[src/rtl/cdb_arbiter.sv]
// cdb_arbiter
// Common-data-bus arbiter. Each producer channel owns a small circular FIFO of
// {data, label} results. One FIFO head is granted per cycle and driven onto a
// registered broadcast bus. The grant is round-robin or fixed-priority (lowest
// index wins), depending on RR_MODE.
//
// Ports
//   clk      : clock, all state changes on the rising edge
//   nRST     : synchronous reset, active high (despite the legacy name)
//   flush    : synchronous clear of all FIFOs and the round-robin pointer
//   req      : per-channel result-valid strobe
//   data     : packed results, channel i at [i*DATA_W +: DATA_W]
//   label    : packed tags, channel i at [i*LABEL_W +: LABEL_W]; 0 = no producer
//   ack      : combinational accept per channel
//   full     : per-channel FIFO full, derived from registered occupancy
//   BCEN     : broadcast valid (registered, one pulse per entry)
//   BCdata   : broadcast data (registered, holds when BCEN = 0)
//   BClabel  : broadcast tag (registered, holds when BCEN = 0)
module cdb_arbiter #(
    parameter int unsigned CHANNELS = 4,
    parameter int unsigned DATA_W   = 32,
    parameter int unsigned LABEL_W  = 4,
    parameter int unsigned DEPTH    = 2,
    parameter int unsigned RR_MODE  = 1
) (
    input  logic                        clk,
    input  logic                        nRST,
    input  logic                        flush,
    input  logic [CHANNELS-1:0]         req,
    input  logic [CHANNELS*DATA_W-1:0]  data,
    input  logic [CHANNELS*LABEL_W-1:0] label,
    output logic [CHANNELS-1:0]         ack,
    output logic [CHANNELS-1:0]         full,
    output logic                        BCEN,
    output logic [DATA_W-1:0]           BCdata,
    output logic [LABEL_W-1:0]          BClabel
);

    localparam int unsigned IDX_W = (CHANNELS > 1) ? $clog2(CHANNELS) : 1;
    localparam int unsigned PTR_W = (DEPTH > 1) ? $clog2(DEPTH) : 1;
    localparam int unsigned CNT_W = $clog2(DEPTH + 1);

    logic [CNT_W-1:0]   count_q     [CHANNELS];
    logic [CNT_W-1:0]   count_d     [CHANNELS];
    logic [PTR_W-1:0]   wr_ptr_q    [CHANNELS];
    logic [PTR_W-1:0]   wr_ptr_d    [CHANNELS];
    logic [PTR_W-1:0]   rd_ptr_q    [CHANNELS];
    logic [PTR_W-1:0]   rd_ptr_d    [CHANNELS];
    logic [DATA_W-1:0]  mem_data_q  [CHANNELS][DEPTH];
    logic [DATA_W-1:0]  mem_data_d  [CHANNELS][DEPTH];
    logic [LABEL_W-1:0] mem_label_q [CHANNELS][DEPTH];
    logic [LABEL_W-1:0] mem_label_d [CHANNELS][DEPTH];

    logic [IDX_W-1:0]   rr_q, rr_d;
    logic               bcen_q, bcen_d;
    logic [DATA_W-1:0]  bcdata_q, bcdata_d;
    logic [LABEL_W-1:0] bclabel_q, bclabel_d;

    logic [CHANNELS-1:0] nonempty;
    logic [CHANNELS-1:0] pop;
    logic                grant_valid;
    logic [IDX_W-1:0]    grant_idx;

    function automatic logic [PTR_W-1:0] ptr_inc(input logic [PTR_W-1:0] p);
        return (p == PTR_W'(DEPTH - 1)) ? '0 : p + 1'b1;
    endfunction

    // Status uses the registered count only, so a full FIFO refuses a push
    // even in a cycle where it is also being popped.
    always_comb begin
        for (int unsigned i = 0; i < CHANNELS; i++) begin
            full[i]     = (count_q[i] == CNT_W'(DEPTH));
            nonempty[i] = (count_q[i] != '0);
            ack[i]      = req[i]
                        && (count_q[i] != CNT_W'(DEPTH))
                        && (label[i*LABEL_W +: LABEL_W] != '0)
                        && !flush
                        && !nRST;
        end
    end

    // Walk the channels starting at rr_q (round-robin) or at 0 (fixed
    // priority); the first non-empty one wins.
    always_comb begin : arbitrate
        int unsigned cand;
        cand        = 0;
        grant_valid = 1'b0;
        grant_idx   = '0;
        pop         = '0;
        for (int unsigned k = 0; k < CHANNELS; k++) begin
            if (RR_MODE != 0) begin
                cand = (32'(rr_q) + k) % CHANNELS;
            end else begin
                cand = k;
            end
            if (!grant_valid && nonempty[IDX_W'(cand)]) begin
                grant_valid = 1'b1;
                grant_idx   = IDX_W'(cand);
            end
        end
        if (grant_valid && !flush) begin
            pop[grant_idx] = 1'b1;
        end
    end

    always_comb begin
        count_d     = count_q;
        wr_ptr_d    = wr_ptr_q;
        rd_ptr_d    = rd_ptr_q;
        mem_data_d  = mem_data_q;
        mem_label_d = mem_label_q;
        rr_d        = rr_q;
        bcen_d      = 1'b0;
        bcdata_d    = bcdata_q;
        bclabel_d   = bclabel_q;

        if (flush) begin
            for (int unsigned i = 0; i < CHANNELS; i++) begin
                count_d[i]  = '0;
                wr_ptr_d[i] = '0;
                rd_ptr_d[i] = '0;
            end
            rr_d = '0;
        end else begin
            for (int unsigned i = 0; i < CHANNELS; i++) begin
                if (ack[i]) begin
                    mem_data_d[i][wr_ptr_q[i]]  = data[i*DATA_W +: DATA_W];
                    mem_label_d[i][wr_ptr_q[i]] = label[i*LABEL_W +: LABEL_W];
                    wr_ptr_d[i]                 = ptr_inc(wr_ptr_q[i]);
                end
                if (pop[i]) begin
                    rd_ptr_d[i] = ptr_inc(rd_ptr_q[i]);
                end
                case ({ack[i], pop[i]})
                    2'b10:   count_d[i] = count_q[i] + 1'b1;
                    2'b01:   count_d[i] = count_q[i] - 1'b1;
                    default: count_d[i] = count_q[i];
                endcase
            end

            if (grant_valid) begin
                bcen_d    = 1'b1;
                bcdata_d  = mem_data_q[grant_idx][rd_ptr_q[grant_idx]];
                bclabel_d = mem_label_q[grant_idx][rd_ptr_q[grant_idx]];
                if (RR_MODE != 0) begin
                    rr_d = (grant_idx == IDX_W'(CHANNELS - 1)) ? '0 : grant_idx + 1'b1;
                end
            end
        end
    end

    always_ff @(posedge clk) begin
        if (nRST) begin
            for (int unsigned i = 0; i < CHANNELS; i++) begin
                count_q[i]  <= '0;
                wr_ptr_q[i] <= '0;
                rd_ptr_q[i] <= '0;
                for (int unsigned j = 0; j < DEPTH; j++) begin
                    mem_data_q[i][j]  <= '0;
                    mem_label_q[i][j] <= '0;
                end
            end
            rr_q      <= '0;
            bcen_q    <= 1'b0;
            bcdata_q  <= '0;
            bclabel_q <= '0;
        end else begin
            count_q     <= count_d;
            wr_ptr_q    <= wr_ptr_d;
            rd_ptr_q    <= rd_ptr_d;
            mem_data_q  <= mem_data_d;
            mem_label_q <= mem_label_d;
            rr_q        <= rr_d;
            bcen_q      <= bcen_d;
            bcdata_q    <= bcdata_d;
            bclabel_q   <= bclabel_d;
        end
    end

    assign BCEN    = bcen_q;
    assign BCdata  = bcdata_q;
    assign BClabel = bclabel_q;

endmodule

[config.mk]
export PLATFORM = ihp-sg13g2
export DESIGN_NAME = cdb_arbiter
export DESIGN_NICKNAME = d
export VERILOG_FILES = /design/src/rtl/cdb_arbiter.sv
export SDC_FILE = /design/constraint.sdc
export NUM_CORES = 1
export LEC_CHECK = 0
export ABC_CLOCK_PERIOD_IN_PS = 1600
export BUFFER_PORTS_ARGS = -buffer_cell sg13g2_buf_2
export CAP_MARGIN = 20
export CORE_ASPECT_RATIO = 0.75
export CORE_MARGIN = 22
export CORE_UTILIZATION = 44
export DETAILED_ROUTE_END_ITERATION = 12
export PLACE_DENSITY_LB_ADDON = 0.25
export SKIP_CTS_REPAIR_TIMING = 1
export SLEW_MARGIN = 20
export SYNTH_ARGS = -nofsm -noshare
export SYNTH_HDL_FRONTEND = slang
export SYNTH_SLANG_ARGS = --single-unit
[constraint.sdc]
create_clock -name clk -period 1.6 [get_ports clk]
set_clock_uncertainty 0.15 [all_clocks]
set_input_delay 0.24 -clock clk [delete_from_list [all_inputs] [get_ports clk]]
set_output_delay 0.24 -clock clk [all_outputs]
set_load 0.05 [all_outputs]
==> results of run 1 <==
-- cells by family (layout without fill, tap and decap cells) --
| group | count (synthesis) | after routing | share of synthesized area [%] |
|---|---|---|---|
| and+or+nand+nor | 792 | 792 | 19.6 |
| AOI/OAI and AO/OA | 520 | 520 | 15.6 |
| DFF | 343 | 343 | 53.6 |
| buffers and inverters | 173 | 734 | 5.64 |
| muxes | 43 | 43 | 4.79 |
| xor gates and xnor gates | 17 | 17 | 0.786 |
| other | 1 | 343 | 0.0231 |
-- worst register-to-register path: stages (launching register included) --
cell,delay [ns]
dfrbpq_1,0.17
or2_1,0.15
a21o_1,0.12
o21ai_1,0.11
buf_4,0.14
mux2_2,0.18
mux2_2,0.18
buf_8,0.11
buf_16,0.09
mux4_1,0.12
a21oi_2,0.08
-- metrics by stage --
stage	cell area [um2]	cells	power [mW]	util, %	setup TNS, ns
2_1_floorplan	33900	2231	13.0	-	-1.83
3_3_place_gp	38400	2589	13.8	54.9	-4.38
3_5_place_dp	38400	2589	13.8	54.9	-7.91
4_1_cts	41000	2647	21.6	58.6	-6.39
5_1_grt	44200	2792	22.4	63.2	-8.24
6_report	44200	2792	22.0	63.2	-3.31
-- power breakdown --
group	switching (mW)	internal, mW	total (mW)
Sequential	0.0944	11.9	12.0
Combinational	1.08	1.02	2.09
Clock	2.69	5.18	7.87
Total	3.86	18.1	22.0
-- synthesized netlist by cell type --
cell      count  share of area [%]
nand2_1     589                 14
a21oi_1     445                 13
dfrbpq_1    343                 54
and2_1      149                4.3
buf_2        85                2.5
buf_1        52                1.2
o21ai_1      39                1.1
mux4_1       36                4.4
a21oi_2      31                1.4
nor2_1       23               0.53
buf_4        13               0.60
xnor2_1      11               0.51
inv_1         9               0.16
buf_8         8               0.60
nand2b_1      8               0.23
or2_1         6               0.17
xor2_1        6               0.28
mux2_1        5               0.29
or4_1         5               0.23
buf_16        4               0.58
nand4_1       4               0.14
a221oi_1      3               0.14
nand3_1       3              0.087
nor3_2        3               0.16
inv_2         2              0.046
mux2_2        2               0.13
a21o_1        1              0.040
a22oi_1       1              0.035
and3_1        1              0.040
nor2_2        1              0.035
tiehi         1              0.023
-- per-layer routing --
layer / share of wire (%) / vias up / routed length (um)
Metal3: 46 / 335 / 37000
Metal1: - / 8077 / -
Metal4: 2.6 / 8 / 2140
Metal2: 51 / 7127 / 41500
Metal5: 0.079 / - / 64
-- worst max path at each step --
stage / slack, ns / endpoint / cells past startpoint / from
3_5_place_dp: -0.16 / BCdata[22] / 10 / count_q[3]
6_report: -0.11 / BCdata[14] / 10 / count_q[2]
5_1_grt: -0.22 / BCdata[14] / 10 / count_q[3]
2_1_floorplan: -0.06 / BCdata[10] / 12 / count_q[6]
4_1_cts: -0.21 / ack[0] / 7 / count_q[6]
3_3_place_gp: -0.13 / BCdata[23] / 10 / count_q[3]
-- flip-flops by register name (all words and copies together) (netlist names) --
register     cells
mem_data_q     256
BCdata          32
mem_label_q     32
count_q          8
BClabel          4
rd_ptr_q         4
wr_ptr_q         4
rr_q             2
BCEN             1
-- area by class of cell --
| cell class | instances | area [um2] |
|---|---|---|
| Multi-Input combinational cell | 1372 | 13000 |
| Tie cell | 343 | 2490 |
| Clock buffer | 57 | 2590 |
| Clock inverter | 1 | 5.44 |
| Sequential cell | 343 | 16800 |
| Fill cell | 3470 | 25700 |
| Inverter | 11 | 72.6 |
| Timing Repair Buffer | 665 | 9180 |
==> flow_results.xml, run 1 <==
<?xml version="1.0" encoding="UTF-8"?>
<metrics>
  <group name="detailed_routing">
    <metric name="post_drt_wl_per_cell" unit="um">28.9</metric>
    <metric name="avgViaCountPerCell" unit="">5.57</metric>
    <metric name="totalWireLength" unit="mm">80.7</metric>
    <metric name="detail-route-antenna-nets" unit="">0</metric>
    <metric name="route.detailed.drc" unit="">0</metric>
    <metric name="detailroute.via_count" unit="">15500</metric>
    <metric name="detailedRoute.firstIterationViolations" unit="">769</metric>
    <metric name="drt_pass_1_iters" unit="">4</metric>
  </group>
  <group name="sta">
    <metric name="timing.final.setup_violations" unit="">40</metric>
    <metric name="number_of_max_fanout_violations_in_the_final_report" unit="">0</metric>
    <metric name="layout_worst_path_cycle_share" unit="%">107</metric>
    <metric name="tightest_slew" unit="ns">0.205</metric>
    <metric name="layout_min_cycle_time" unit="ns">1.71</metric>
    <metric name="final.hold.worst_slack" unit="ns">0.0144</metric>
    <metric name="hold_violation_count_in_the_final_report" unit="">0</metric>
    <metric name="final-max-slew-violation-count" unit="">0</metric>
    <metric name="max_freq" unit="MHz">584</metric>
    <metric name="slew_headroom" unit="%">91.8</metric>
    <metric name="grt_setup_unrepaired" unit="">yes</metric>
    <metric name="finalWorstSetupSlack" unit="ns">-0.111</metric>
  </group>
  <group name="cells_and_area">
    <metric name="synthToLayoutAreaGrowth" unit="%">40.8</metric>
    <metric name="most-common-layout-cells" unit="">589 x nand2_1, 408 x a21oi_1, 343 x tiehi</metric>
    <metric name="num_antenna_cells" unit="">0</metric>
    <metric name="finish.net_count" unit="">2939</metric>
    <metric name="drive_above_1_share" unit="%">19.8</metric>
    <metric name="layout_commonest_cell" unit="">nand2_1</metric>
  </group>
  <group name="worst_setup_path">
    <metric name="critical_path.cell_chain" unit="">or2_1 &gt; a21o_1 &gt; o21ai_1 &gt; buf_4 &gt; mux2_2 &gt; mux2_2 &gt; buf_8 &gt; buf_16 &gt; mux4_1 &gt; a21oi_2</metric>
    <metric name="cp-end-kind" unit="">flip-flop</metric>
    <metric name="worstPathMaxFanout" unit="">8</metric>
    <metric name="path_class" unit="">reg2reg</metric>
    <metric name="timing.critical_path.buf_inv" unit="">3</metric>
    <metric name="rrSetupSlack" unit="ns">-0.11</metric>
    <metric name="worst_path_dominant_cell_family" unit="">multiplexers</metric>
    <metric name="critical-path-slowest-cell" unit="">mux2_2</metric>
    <metric name="worstPathRequired" unit="ns">1.60</metric>
    <metric name="crit_path_start_kind" unit="">flip-flop</metric>
    <metric name="largest_stage_delay_worst_path" unit="ns">0.18</metric>
    <metric name="critical_path_arrival" unit="ns">1.71</metric>
    <metric name="critPathMostFrequentCell" unit="">mux2_2</metric>
    <metric name="worst-r2r-cell-count" unit="">10</metric>
    <metric name="reg2reg_from" unit="">count_q[2]</metric>
    <metric name="worst_r2r_endpoint" unit="">BCdata[14]</metric>
  </group>
  <group name="logic_synthesis">
    <metric name="post_synth_num_cell_types" unit="">31</metric>
    <metric name="seq_area_frac_synth" unit="%">53.6</metric>
    <metric name="syn_area_per_cell" unit="um2">16.6</metric>
    <metric name="post_synth_instance_area" unit="um2">31400</metric>
    <metric name="postSynthRegisterBits" unit="">343</metric>
    <metric name="synth_cells" unit="">1889</metric>
    <metric name="synthesis.yosys.warnings" unit="">1</metric>
  </group>
  <group name="clock_tree">
    <metric name="clk_pin_slew_worst_paths" unit="ns">0.03</metric>
    <metric name="clk-insertion-delay-late" unit="ns">0.28</metric>
    <metric name="clock_path_buffers" unit="">3</metric>
    <metric name="root_buffer" unit="">buf_16</metric>
    <metric name="cts_tree" unit="">built</metric>
    <metric name="cts_made_buffers" unit="">52</metric>
    <metric name="htree_num_levels" unit="">3</metric>
    <metric name="cts.sinks" unit="">343</metric>
  </group>
  <group name="job">
    <metric name="maxCapViolCount" unit="">0</metric>
  </group>
  <group name="floorplanning">
    <metric name="io-pin-count" unit="">196</metric>
    <metric name="die_footprint" unit="um2">97000</metric>
    <metric name="core_area" unit="um2">69900</metric>
    <metric name="effective_utilization_at_floorplan" unit="%">44.9</metric>
    <metric name="floorplan.rows" unit="">60</metric>
    <metric name="n_tap_cell" unit="">0</metric>
    <metric name="floorplan.die.height" unit="um">275</metric>
    <metric name="die_x" unit="um">352</metric>
  </group>
  <group name="global_route">
    <metric name="number_of_global_route_vias_before_repair" unit="">15500</metric>
    <metric name="grt.metal3_usage" unit="%">18.1</metric>
    <metric name="first_pass_grt_wire_length" unit="mm">116</metric>
    <metric name="top_usage_layer" unit="">Metal2</metric>
    <metric name="number_of_antenna_violations_at_the_first_check_in_global_routing" unit="">0</metric>
    <metric name="grt.total_usage" unit="%">10.4</metric>
    <metric name="grt_util_metal4" unit="%">0.156</metric>
    <metric name="grt_overflow" unit="">0</metric>
    <metric name="largest_net_degree_at_the_start_of_global_routing" unit="">9</metric>
    <metric name="grt_use_metal2" unit="%">24.0</metric>
  </group>
  <group name="outcome">
    <metric name="violated_checks" unit="">setup timing</metric>
    <metric name="run_status" unit="">finished with violations</metric>
  </group>
  <group name="place">
    <metric name="globalplace.congestion" unit="">0.509</metric>
    <metric name="preCtsSetupSlack" unit="ns">-0.161</metric>
    <metric name="i_o_buffers" unit="">195</metric>
    <metric name="post-dp-hpwl" unit="mm">62.9</metric>
  </group>
  <group name="power_and_ir_drop">
    <metric name="peakVddDrop" unit="uV">16900</metric>
    <metric name="power_per_cell_area" unit="nW/um2">498</metric>
    <metric name="leakage" unit="nW">1960</metric>
  </group>
  <group name="hold_path">
    <metric name="min-delay-path-class" unit="">in2reg</metric>
    <metric name="hold_path.startpoint" unit="">data[40]</metric>
    <metric name="worstHoldPathCells" unit="">3</metric>
    <metric name="min_to" unit="">mem_data_q[168]</metric>
  </group>
</metrics>
(Power assumes the default switching activity.)
==> run 2: changes to the inputs <==
- CORE_ASPECT_RATIO: 0.75 -> not set
- REMOVE_ABC_BUFFERS: not set -> 1
==> run 2 against run 1 <==
Effect of this change: the flow still finishes with violations (setup timing); non-clock buffer count rose by 48; register-to-register slack got worse by 0.10 ns; die area fell by 0.25%; wire length fell by 0.34%; maximum frequency fell by 5.6%; sequential cell count did not move; count of clock-buffer cells in the layout did not move; global-route usage fell by 0.14 points; utilization rose by 0.56 points; total power fell by 2.0%; via count rose by 1.7%; largest cell class unchanged; largest power group unchanged.
==> flow_results.xml, run 2 (synthesis results as in run 1) <==
<?xml version="1.0" encoding="UTF-8"?>
<metrics>
  <group name="worst_setup_path">
    <metric name="largest_stage_delay_worst_path" unit="ns">0.19</metric>
    <metric name="critical_path.cell_chain" unit="">or2_1 &gt; a21o_1 &gt; o21ai_1 &gt; buf_2 &gt; mux2_2 &gt; mux2_2 &gt; buf_16 &gt; buf_1 &gt; mux4_1 &gt; a21oi_2</metric>
    <metric name="worst_path_dominant_cell_family" unit="">multiplexers</metric>
    <metric name="critical-path-slowest-cell" unit="">mux2_2</metric>
    <metric name="critical_path_arrival" unit="ns">1.87</metric>
    <metric name="path_class" unit="">reg2reg</metric>
    <metric name="cp-end-kind" unit="">flip-flop</metric>
    <metric name="worstPathMaxFanout" unit="">8</metric>
    <metric name="crit_path_start_kind" unit="">flip-flop</metric>
    <metric name="timing.critical_path.buf_inv" unit="">3</metric>
    <metric name="worstPathRequired" unit="ns">1.66</metric>
    <metric name="critPathMostFrequentCell" unit="">mux2_2</metric>
  </group>
  <group name="detailed_routing">
    <metric name="highest_layer" unit="">Metal4</metric>
    <metric name="totalWireLength" unit="mm">80.5</metric>
    <metric name="route.metal3.wl" unit="mm">34.6</metric>
    <metric name="detailroute.wirelength.metal4" unit="mm">3.15</metric>
    <metric name="avgViaCountPerCell" unit="">5.57</metric>
    <metric name="drt_pass_1_iters" unit="">5</metric>
    <metric name="detail-route-antenna-nets" unit="">0</metric>
    <metric name="route.detailed.drc" unit="">0</metric>
    <metric name="detailroute.via_count" unit="">15800</metric>
    <metric name="post_drt_wl_per_cell" unit="um">28.3</metric>
    <metric name="metal2Wirelength" unit="mm">42.8</metric>
    <metric name="detailedRoute.firstIterationViolations" unit="">843</metric>
  </group>
  <group name="global_route">
    <metric name="grt_overflow" unit="">0</metric>
    <metric name="largest_net_degree_at_the_start_of_global_routing" unit="">9</metric>
    <metric name="number_of_global_route_vias_before_repair" unit="">15400</metric>
    <metric name="number_of_antenna_violations_at_the_first_check_in_global_routing" unit="">0</metric>
    <metric name="first_pass_grt_wire_length" unit="mm">115</metric>
    <metric name="grt.total_usage" unit="%">10.3</metric>
  </group>
  <group name="cells_and_area">
    <metric name="fillCellCount" unit="">3430</metric>
    <metric name="finish.net_count" unit="">2987</metric>
    <metric name="final-seq-area" unit="um2">16800</metric>
    <metric name="registers.top_by_ff_count" unit="">mem_data_q</metric>
    <metric name="num_antenna_cells" unit="">0</metric>
    <metric name="drive_above_1_share" unit="%">20.9</metric>
    <metric name="largest_register_ffs" unit="">256</metric>
    <metric name="layout_commonest_cell" unit="">nand2_1</metric>
    <metric name="finish.utilization" unit="%">63.7</metric>
    <metric name="synthToLayoutAreaGrowth" unit="%">43.5</metric>
    <metric name="area_used_by_multi_input_combinational_logic" unit="um2">13200</metric>
    <metric name="most-common-layout-cells" unit="">585 x nand2_1, 380 x a21oi_1, 343 x tiehi</metric>
  </group>
  <group name="floorplanning">
    <metric name="io-pin-count" unit="">196</metric>
    <metric name="floorplan.rows" unit="">70</metric>
    <metric name="effective_utilization_at_floorplan" unit="%">44.4</metric>
    <metric name="die_x" unit="um">311</metric>
    <metric name="n_tap_cell" unit="">0</metric>
    <metric name="die_footprint" unit="um2">96700</metric>
    <metric name="core_area" unit="um2">70600</metric>
    <metric name="floorplan.die.height" unit="um">311</metric>
  </group>
  <group name="place">
    <metric name="globalplace.congestion" unit="">0.526</metric>
    <metric name="preCtsSetupSlack" unit="ns">-0.348</metric>
    <metric name="post-dp-hpwl" unit="mm">61.6</metric>
    <metric name="i_o_buffers" unit="">195</metric>
  </group>
  <group name="clock_tree">
    <metric name="cts_tree" unit="">built</metric>
    <metric name="htree_num_levels" unit="">3</metric>
    <metric name="root_buffer" unit="">buf_8</metric>
    <metric name="clk_pin_slew_worst_paths" unit="ns">0.03</metric>
    <metric name="clock_path_buffers" unit="">3</metric>
    <metric name="cts.sinks" unit="">343</metric>
    <metric name="clk-insertion-delay-late" unit="ns">0.35</metric>
    <metric name="cts_made_buffers" unit="">52</metric>
  </group>
  <group name="sta">
    <metric name="number_of_max_fanout_violations_in_the_final_report" unit="">0</metric>
    <metric name="finalWorstSetupSlack" unit="ns">-0.212</metric>
    <metric name="max_freq" unit="MHz">552</metric>
    <metric name="slew_headroom" unit="%">91.2</metric>
    <metric name="timing.final.setup_violations" unit="">46</metric>
    <metric name="final.hold.worst_slack" unit="ns">0.111</metric>
    <metric name="tightest_slew" unit="ns">0.221</metric>
    <metric name="layout_min_cycle_time" unit="ns">1.81</metric>
    <metric name="hold_violation_count_in_the_final_report" unit="">0</metric>
    <metric name="layout_worst_path_cycle_share" unit="%">113</metric>
    <metric name="final-max-slew-violation-count" unit="">0</metric>
    <metric name="grt_setup_unrepaired" unit="">yes</metric>
  </group>
  <group name="power_and_ir_drop">
    <metric name="power_per_cell_area" unit="nW/um2">478</metric>
    <metric name="peakVddDrop" unit="uV">8310</metric>
    <metric name="post-layout-total-power" unit="mW">21.5</metric>
    <metric name="leakage" unit="nW">1970</metric>
  </group>
  <group name="job">
    <metric name="maxCapViolCount" unit="">0</metric>
  </group>
  <group name="outcome">
    <metric name="run_status" unit="">finished with violations</metric>
    <metric name="violated_checks" unit="">setup timing</metric>
  </group>
  <group name="hold_path">
    <metric name="min-delay-path-class" unit="">in2reg</metric>
  </group>
</metrics>
## run 2: cell count changes in the layout (fill, tap and decap cells not counted), moves of 4 or more
| cell | before | now |
|---|---|---|
| a21oi_1 | 408 | 380 |
| buf_2 | 257 | 240 |
| nand2_1 | 589 | 585 |
| dlygate4sd3_1 | 130 | 144 |
| buf_8 | 88 | 115 |
| buf_1 | 126 | 154 |
| nand2_2 | 0 | 4 |
| a21oi_2 | 68 | 96 |
| buf_16 | 83 | 77 |
## run 2: stage by stage
stage	setup TNS, ns	cells	cell area [um2]
2_1_floorplan	-254.10	2069	32100
3_3_place_gp	-39.77	2607	38600
6_report	-6.72	2840	45000
5_1_grt	-11.14	2840	45000
3_5_place_dp	-45.11	2610	38600
4_1_cts	-12.81	2668	41000
## run 2: worst min-delay path: stages
cell	delay (ns)
buf_2	0.10
buf_1	0.16
a21oi_1	0.05
## run 2: metal layers
metal	track usage (%)	vias to the layer above
Metal5	0	-
Metal2	25.7	7227
Metal4	0.246	0
Metal1	-	8174
Metal3	16.2	418
## run 2: cell type report
type	instances	share of cell area (%)
flip-flops and latches	343	37.3
multi-input cells	1372	29.3
repair buffers	713	22.3
tie cells	343	5.53
clock buffers	57	5.31
inverters	11	0.173
clock inverters	1	0.0121
## run 2: power breakdown
part | switching (mW) | internal [mW]
logic | 1.11 | 1.09
clock network | 2.60 | 4.75
registers | 0.0851 | 11.9
total | 3.79 | 17.8
## run 2: worst paths after layout
path	start	endpoint	slack, ns	cells past startpoint
max	count_q[2]	BClabel[2]	-0.21	10
min	nRST	mem_data_q[71]	0.11	3
max reg2reg	count_q[2]	BClabel[2]	-0.21	10
min reg2reg	mem_data_q[220]	mem_data_q[220]	0.14	2
==> run 3: changes to the inputs <==
- PLACE_DENSITY: not set -> 0.67
- PLACE_DENSITY_LB_ADDON: 0.25 -> not set
==> run 3 against run 2 <==
Effect of this change: non-clock buffer count fell by 8; largest cell class unchanged; die area did not move; critical endpoint is now BCdata[16]; clock power barely moved; count of clock-buffer cells in the layout did not move; the run still ends with setup timing unresolved; utilization rose by 0.44 points; critical path type unchanged.
==> flow_results.xml, run 3 (synthesis results as in run 1) <==
<?xml version="1.0" encoding="UTF-8"?>
<metrics>
  <group name="outcome">
    <metric name="run_status" unit="">finished with violations</metric>
    <metric name="violated_checks" unit="">setup timing</metric>
  </group>
  <group name="worst_setup_path">
    <metric name="largest_stage_delay_worst_path" unit="ns">0.22</metric>
    <metric name="cp-end-kind" unit="">flip-flop</metric>
    <metric name="worstPathRequired" unit="ns">1.67</metric>
    <metric name="critical-path-slowest-cell" unit="">mux4_1</metric>
    <metric name="path_class" unit="">reg2reg</metric>
    <metric name="rrSetupSlack" unit="ns">-0.24</metric>
    <metric name="critical_path.cell_chain" unit="">or2_1 &gt; a21o_1 &gt; o21ai_1 &gt; buf_1 &gt; buf_2 &gt; buf_8 &gt; buf_16 &gt; buf_8 &gt; and2_1 &gt; a21oi_1 &gt; mux4_1 &gt; a21oi_2</metric>
    <metric name="worst-r2r-cell-count" unit="">12</metric>
    <metric name="reg2reg_from" unit="">count_q[2]</metric>
    <metric name="worst_r2r_endpoint" unit="">BCdata[16]</metric>
    <metric name="worstSetupStartpoint" unit="">count_q[2]</metric>
    <metric name="crit_path_start_kind" unit="">flip-flop</metric>
    <metric name="critical_path_arrival" unit="ns">1.90</metric>
    <metric name="critPathMostFrequentCell" unit="">buf_8</metric>
    <metric name="worstPathMaxFanout" unit="">8</metric>
  </group>
  <group name="place">
    <metric name="post-dp-hpwl" unit="mm">63.1</metric>
    <metric name="globalplace.congestion" unit="">0.535</metric>
    <metric name="i_o_buffers" unit="">195</metric>
  </group>
  <group name="hold_path">
    <metric name="min_to" unit="">mem_label_q[25]</metric>
    <metric name="hold_path.startpoint" unit="">nRST</metric>
    <metric name="min-delay-path-class" unit="">in2reg</metric>
    <metric name="worstHoldPathCells" unit="">3</metric>
  </group>
  <group name="sta">
    <metric name="max_freq" unit="MHz">545</metric>
    <metric name="tightest_slew" unit="ns">0.280</metric>
    <metric name="hold_violation_count_in_the_final_report" unit="">0</metric>
    <metric name="number_of_max_fanout_violations_in_the_final_report" unit="">0</metric>
    <metric name="final-max-slew-violation-count" unit="">0</metric>
    <metric name="slew_headroom" unit="%">88.8</metric>
    <metric name="layout_worst_path_cycle_share" unit="%">115</metric>
    <metric name="layout_min_cycle_time" unit="ns">1.84</metric>
    <metric name="finalWorstSetupSlack" unit="ns">-0.236</metric>
    <metric name="timing.final.setup_violations" unit="">54</metric>
    <metric name="grt_setup_unrepaired" unit="">yes</metric>
    <metric name="final.hold.worst_slack" unit="ns">0.0436</metric>
    <metric name="setup_tns" unit="ns">-8.15</metric>
  </group>
  <group name="cells_and_area">
    <metric name="area_used_by_multi_input_combinational_logic" unit="um2">13400</metric>
    <metric name="registers.top_by_ff_count" unit="">mem_data_q</metric>
    <metric name="finish.net_count" unit="">2979</metric>
    <metric name="synthToLayoutAreaGrowth" unit="%">44.5</metric>
    <metric name="fillCellCount" unit="">3496</metric>
    <metric name="num_antenna_cells" unit="">0</metric>
    <metric name="finish.utilization" unit="%">64.2</metric>
    <metric name="final-seq-area" unit="um2">16800</metric>
    <metric name="most-common-layout-cells" unit="">553 x nand2_1, 374 x a21oi_1, 343 x tiehi</metric>
    <metric name="largest_register_ffs" unit="">256</metric>
    <metric name="drive_above_1_share" unit="%">22.8</metric>
    <metric name="layout_commonest_cell" unit="">nand2_1</metric>
  </group>
  <group name="detailed_routing">
    <metric name="detail-route-antenna-nets" unit="">0</metric>
    <metric name="detailroute.via_count" unit="">15900</metric>
    <metric name="detailedRoute.firstIterationViolations" unit="">839</metric>
    <metric name="route.detailed.drc" unit="">0</metric>
    <metric name="drt_pass_1_iters" unit="">5</metric>
    <metric name="totalWireLength" unit="mm">82.0</metric>
    <metric name="post_drt_wl_per_cell" unit="um">29.0</metric>
    <metric name="avgViaCountPerCell" unit="">5.61</metric>
  </group>
  <group name="power_and_ir_drop">
    <metric name="p_int" unit="mW">17.8</metric>
    <metric name="peakVddDrop" unit="uV">27300</metric>
    <metric name="p_comb_share" unit="%">10.3</metric>
    <metric name="switching_share" unit="%">17.7</metric>
    <metric name="power_per_cell_area" unit="nW/um2">476</metric>
    <metric name="netSwitchingPower" unit="mW">3.81</metric>
    <metric name="leakage" unit="nW">1940</metric>
    <metric name="post-layout-total-power" unit="mW">21.6</metric>
    <metric name="p_seq_share" unit="%">55.6</metric>
    <metric name="power_frac_clock" unit="%">34.1</metric>
  </group>
  <group name="clock_tree">
    <metric name="cts.sinks" unit="">343</metric>
    <metric name="cts_tree" unit="">built</metric>
    <metric name="clk-insertion-delay-late" unit="ns">0.34</metric>
    <metric name="cts_made_buffers" unit="">52</metric>
    <metric name="clk_pin_slew_worst_paths" unit="ns">0.03</metric>
    <metric name="root_buffer" unit="">buf_8</metric>
    <metric name="htree_num_levels" unit="">3</metric>
    <metric name="clock_path_buffers" unit="">3</metric>
  </group>
  <group name="global_route">
    <metric name="first_pass_grt_wire_length" unit="mm">117</metric>
    <metric name="number_of_global_route_vias_before_repair" unit="">15500</metric>
    <metric name="grt_overflow" unit="">0</metric>
    <metric name="number_of_antenna_violations_at_the_first_check_in_global_routing" unit="">0</metric>
    <metric name="largest_net_degree_at_the_start_of_global_routing" unit="">9</metric>
    <metric name="grt.total_usage" unit="%">10.5</metric>
  </group>
  <group name="floorplanning">
    <metric name="die_x" unit="um">311</metric>
    <metric name="floorplan.rows" unit="">70</metric>
    <metric name="die_footprint" unit="um2">96700</metric>
    <metric name="io-pin-count" unit="">196</metric>
    <metric name="n_tap_cell" unit="">0</metric>
    <metric name="effective_utilization_at_floorplan" unit="%">44.4</metric>
    <metric name="floorplan.die.height" unit="um">311</metric>
    <metric name="core_area" unit="um2">70600</metric>
  </group>
  <group name="job">
    <metric name="maxCapViolCount" unit="">0</metric>
  </group>
</metrics>
==> run 3: changes by cell type in the layout (fill, tap and decap cells not counted), moves of 6 or more <==
cell	previous run	this run
buf_8	115	122
buf_1	154	136
a21oi_1	380	374
a21oi_2	96	102
nand2_2	4	36
nand2_1	585	553
==> run 3: worst max path at each step <==
stage                       to  slack (ns)  depth (start not counted)
floorplan           count_q[3]       -4.45                          7
finish              BCdata[16]       -0.24                         12
global placement     BCdata[8]       -0.19                         10
detailed placement  BCdata[23]       -0.33                         11
CTS                     ack[3]       -0.35                          7
global route        BCdata[16]       -0.30                         12
==> run 3: layout make-up <==
class	instances	share of cell area (%)
sequential	343	37.1
multi-input combinational	1372	29.5
timing repair buffer	705	22.5
tie	343	5.49
clock buffer	57	5.27
inverter	11	0.172
clock inverter	1	0.0120
==> run 3: power groups by stage <==
stage | combinational [mW] | clock, mW | sequential [mW]
after floorplan | 0.662 | 0 | 12.2
after global placement | 1.71 | 0 | 12.1
after detailed placement | 1.74 | 0 | 12.1
after CTS | 1.75 | 7.38 | 12.0
after global routing | 2.38 | 7.67 | 12.0
final | 2.22 | 7.35 | 12.0
==> run 3: critical path, delay by kind of cell, from the launching register on <==
family,cells,cell delay (ns)
buffers and inverters,5,0.47
DFF,1,0.18
and+or+nand+nor,2,0.26
muxes,1,0.22
AOI/OAI and AO/OA,4,0.43
==> run 3: per-stage QoR <==
| step | setup slack (ns) | instances | area, um2 |
|---|---|---|---|
| after floorplan | -4.45 | 2069 | 32100 |
| after global placement | -0.195 | 2593 | 38600 |
| after detailed placement | -0.327 | 2595 | 38600 |
| after CTS | -0.346 | 2653 | 41000 |
| after global routing | -0.296 | 2832 | 45300 |
| final | -0.236 | 2832 | 45300 |
==> run 3: routing by layer <==
metal   vias to the layer above  global-route usage [%]  routed length [um]
Metal1                     8161                       -                   -
Metal2                     7327                    25.9               43700
Metal3                      403                    16.7               35400
Metal4                       10                   0.273                2930
Metal5                        -                       0                  41
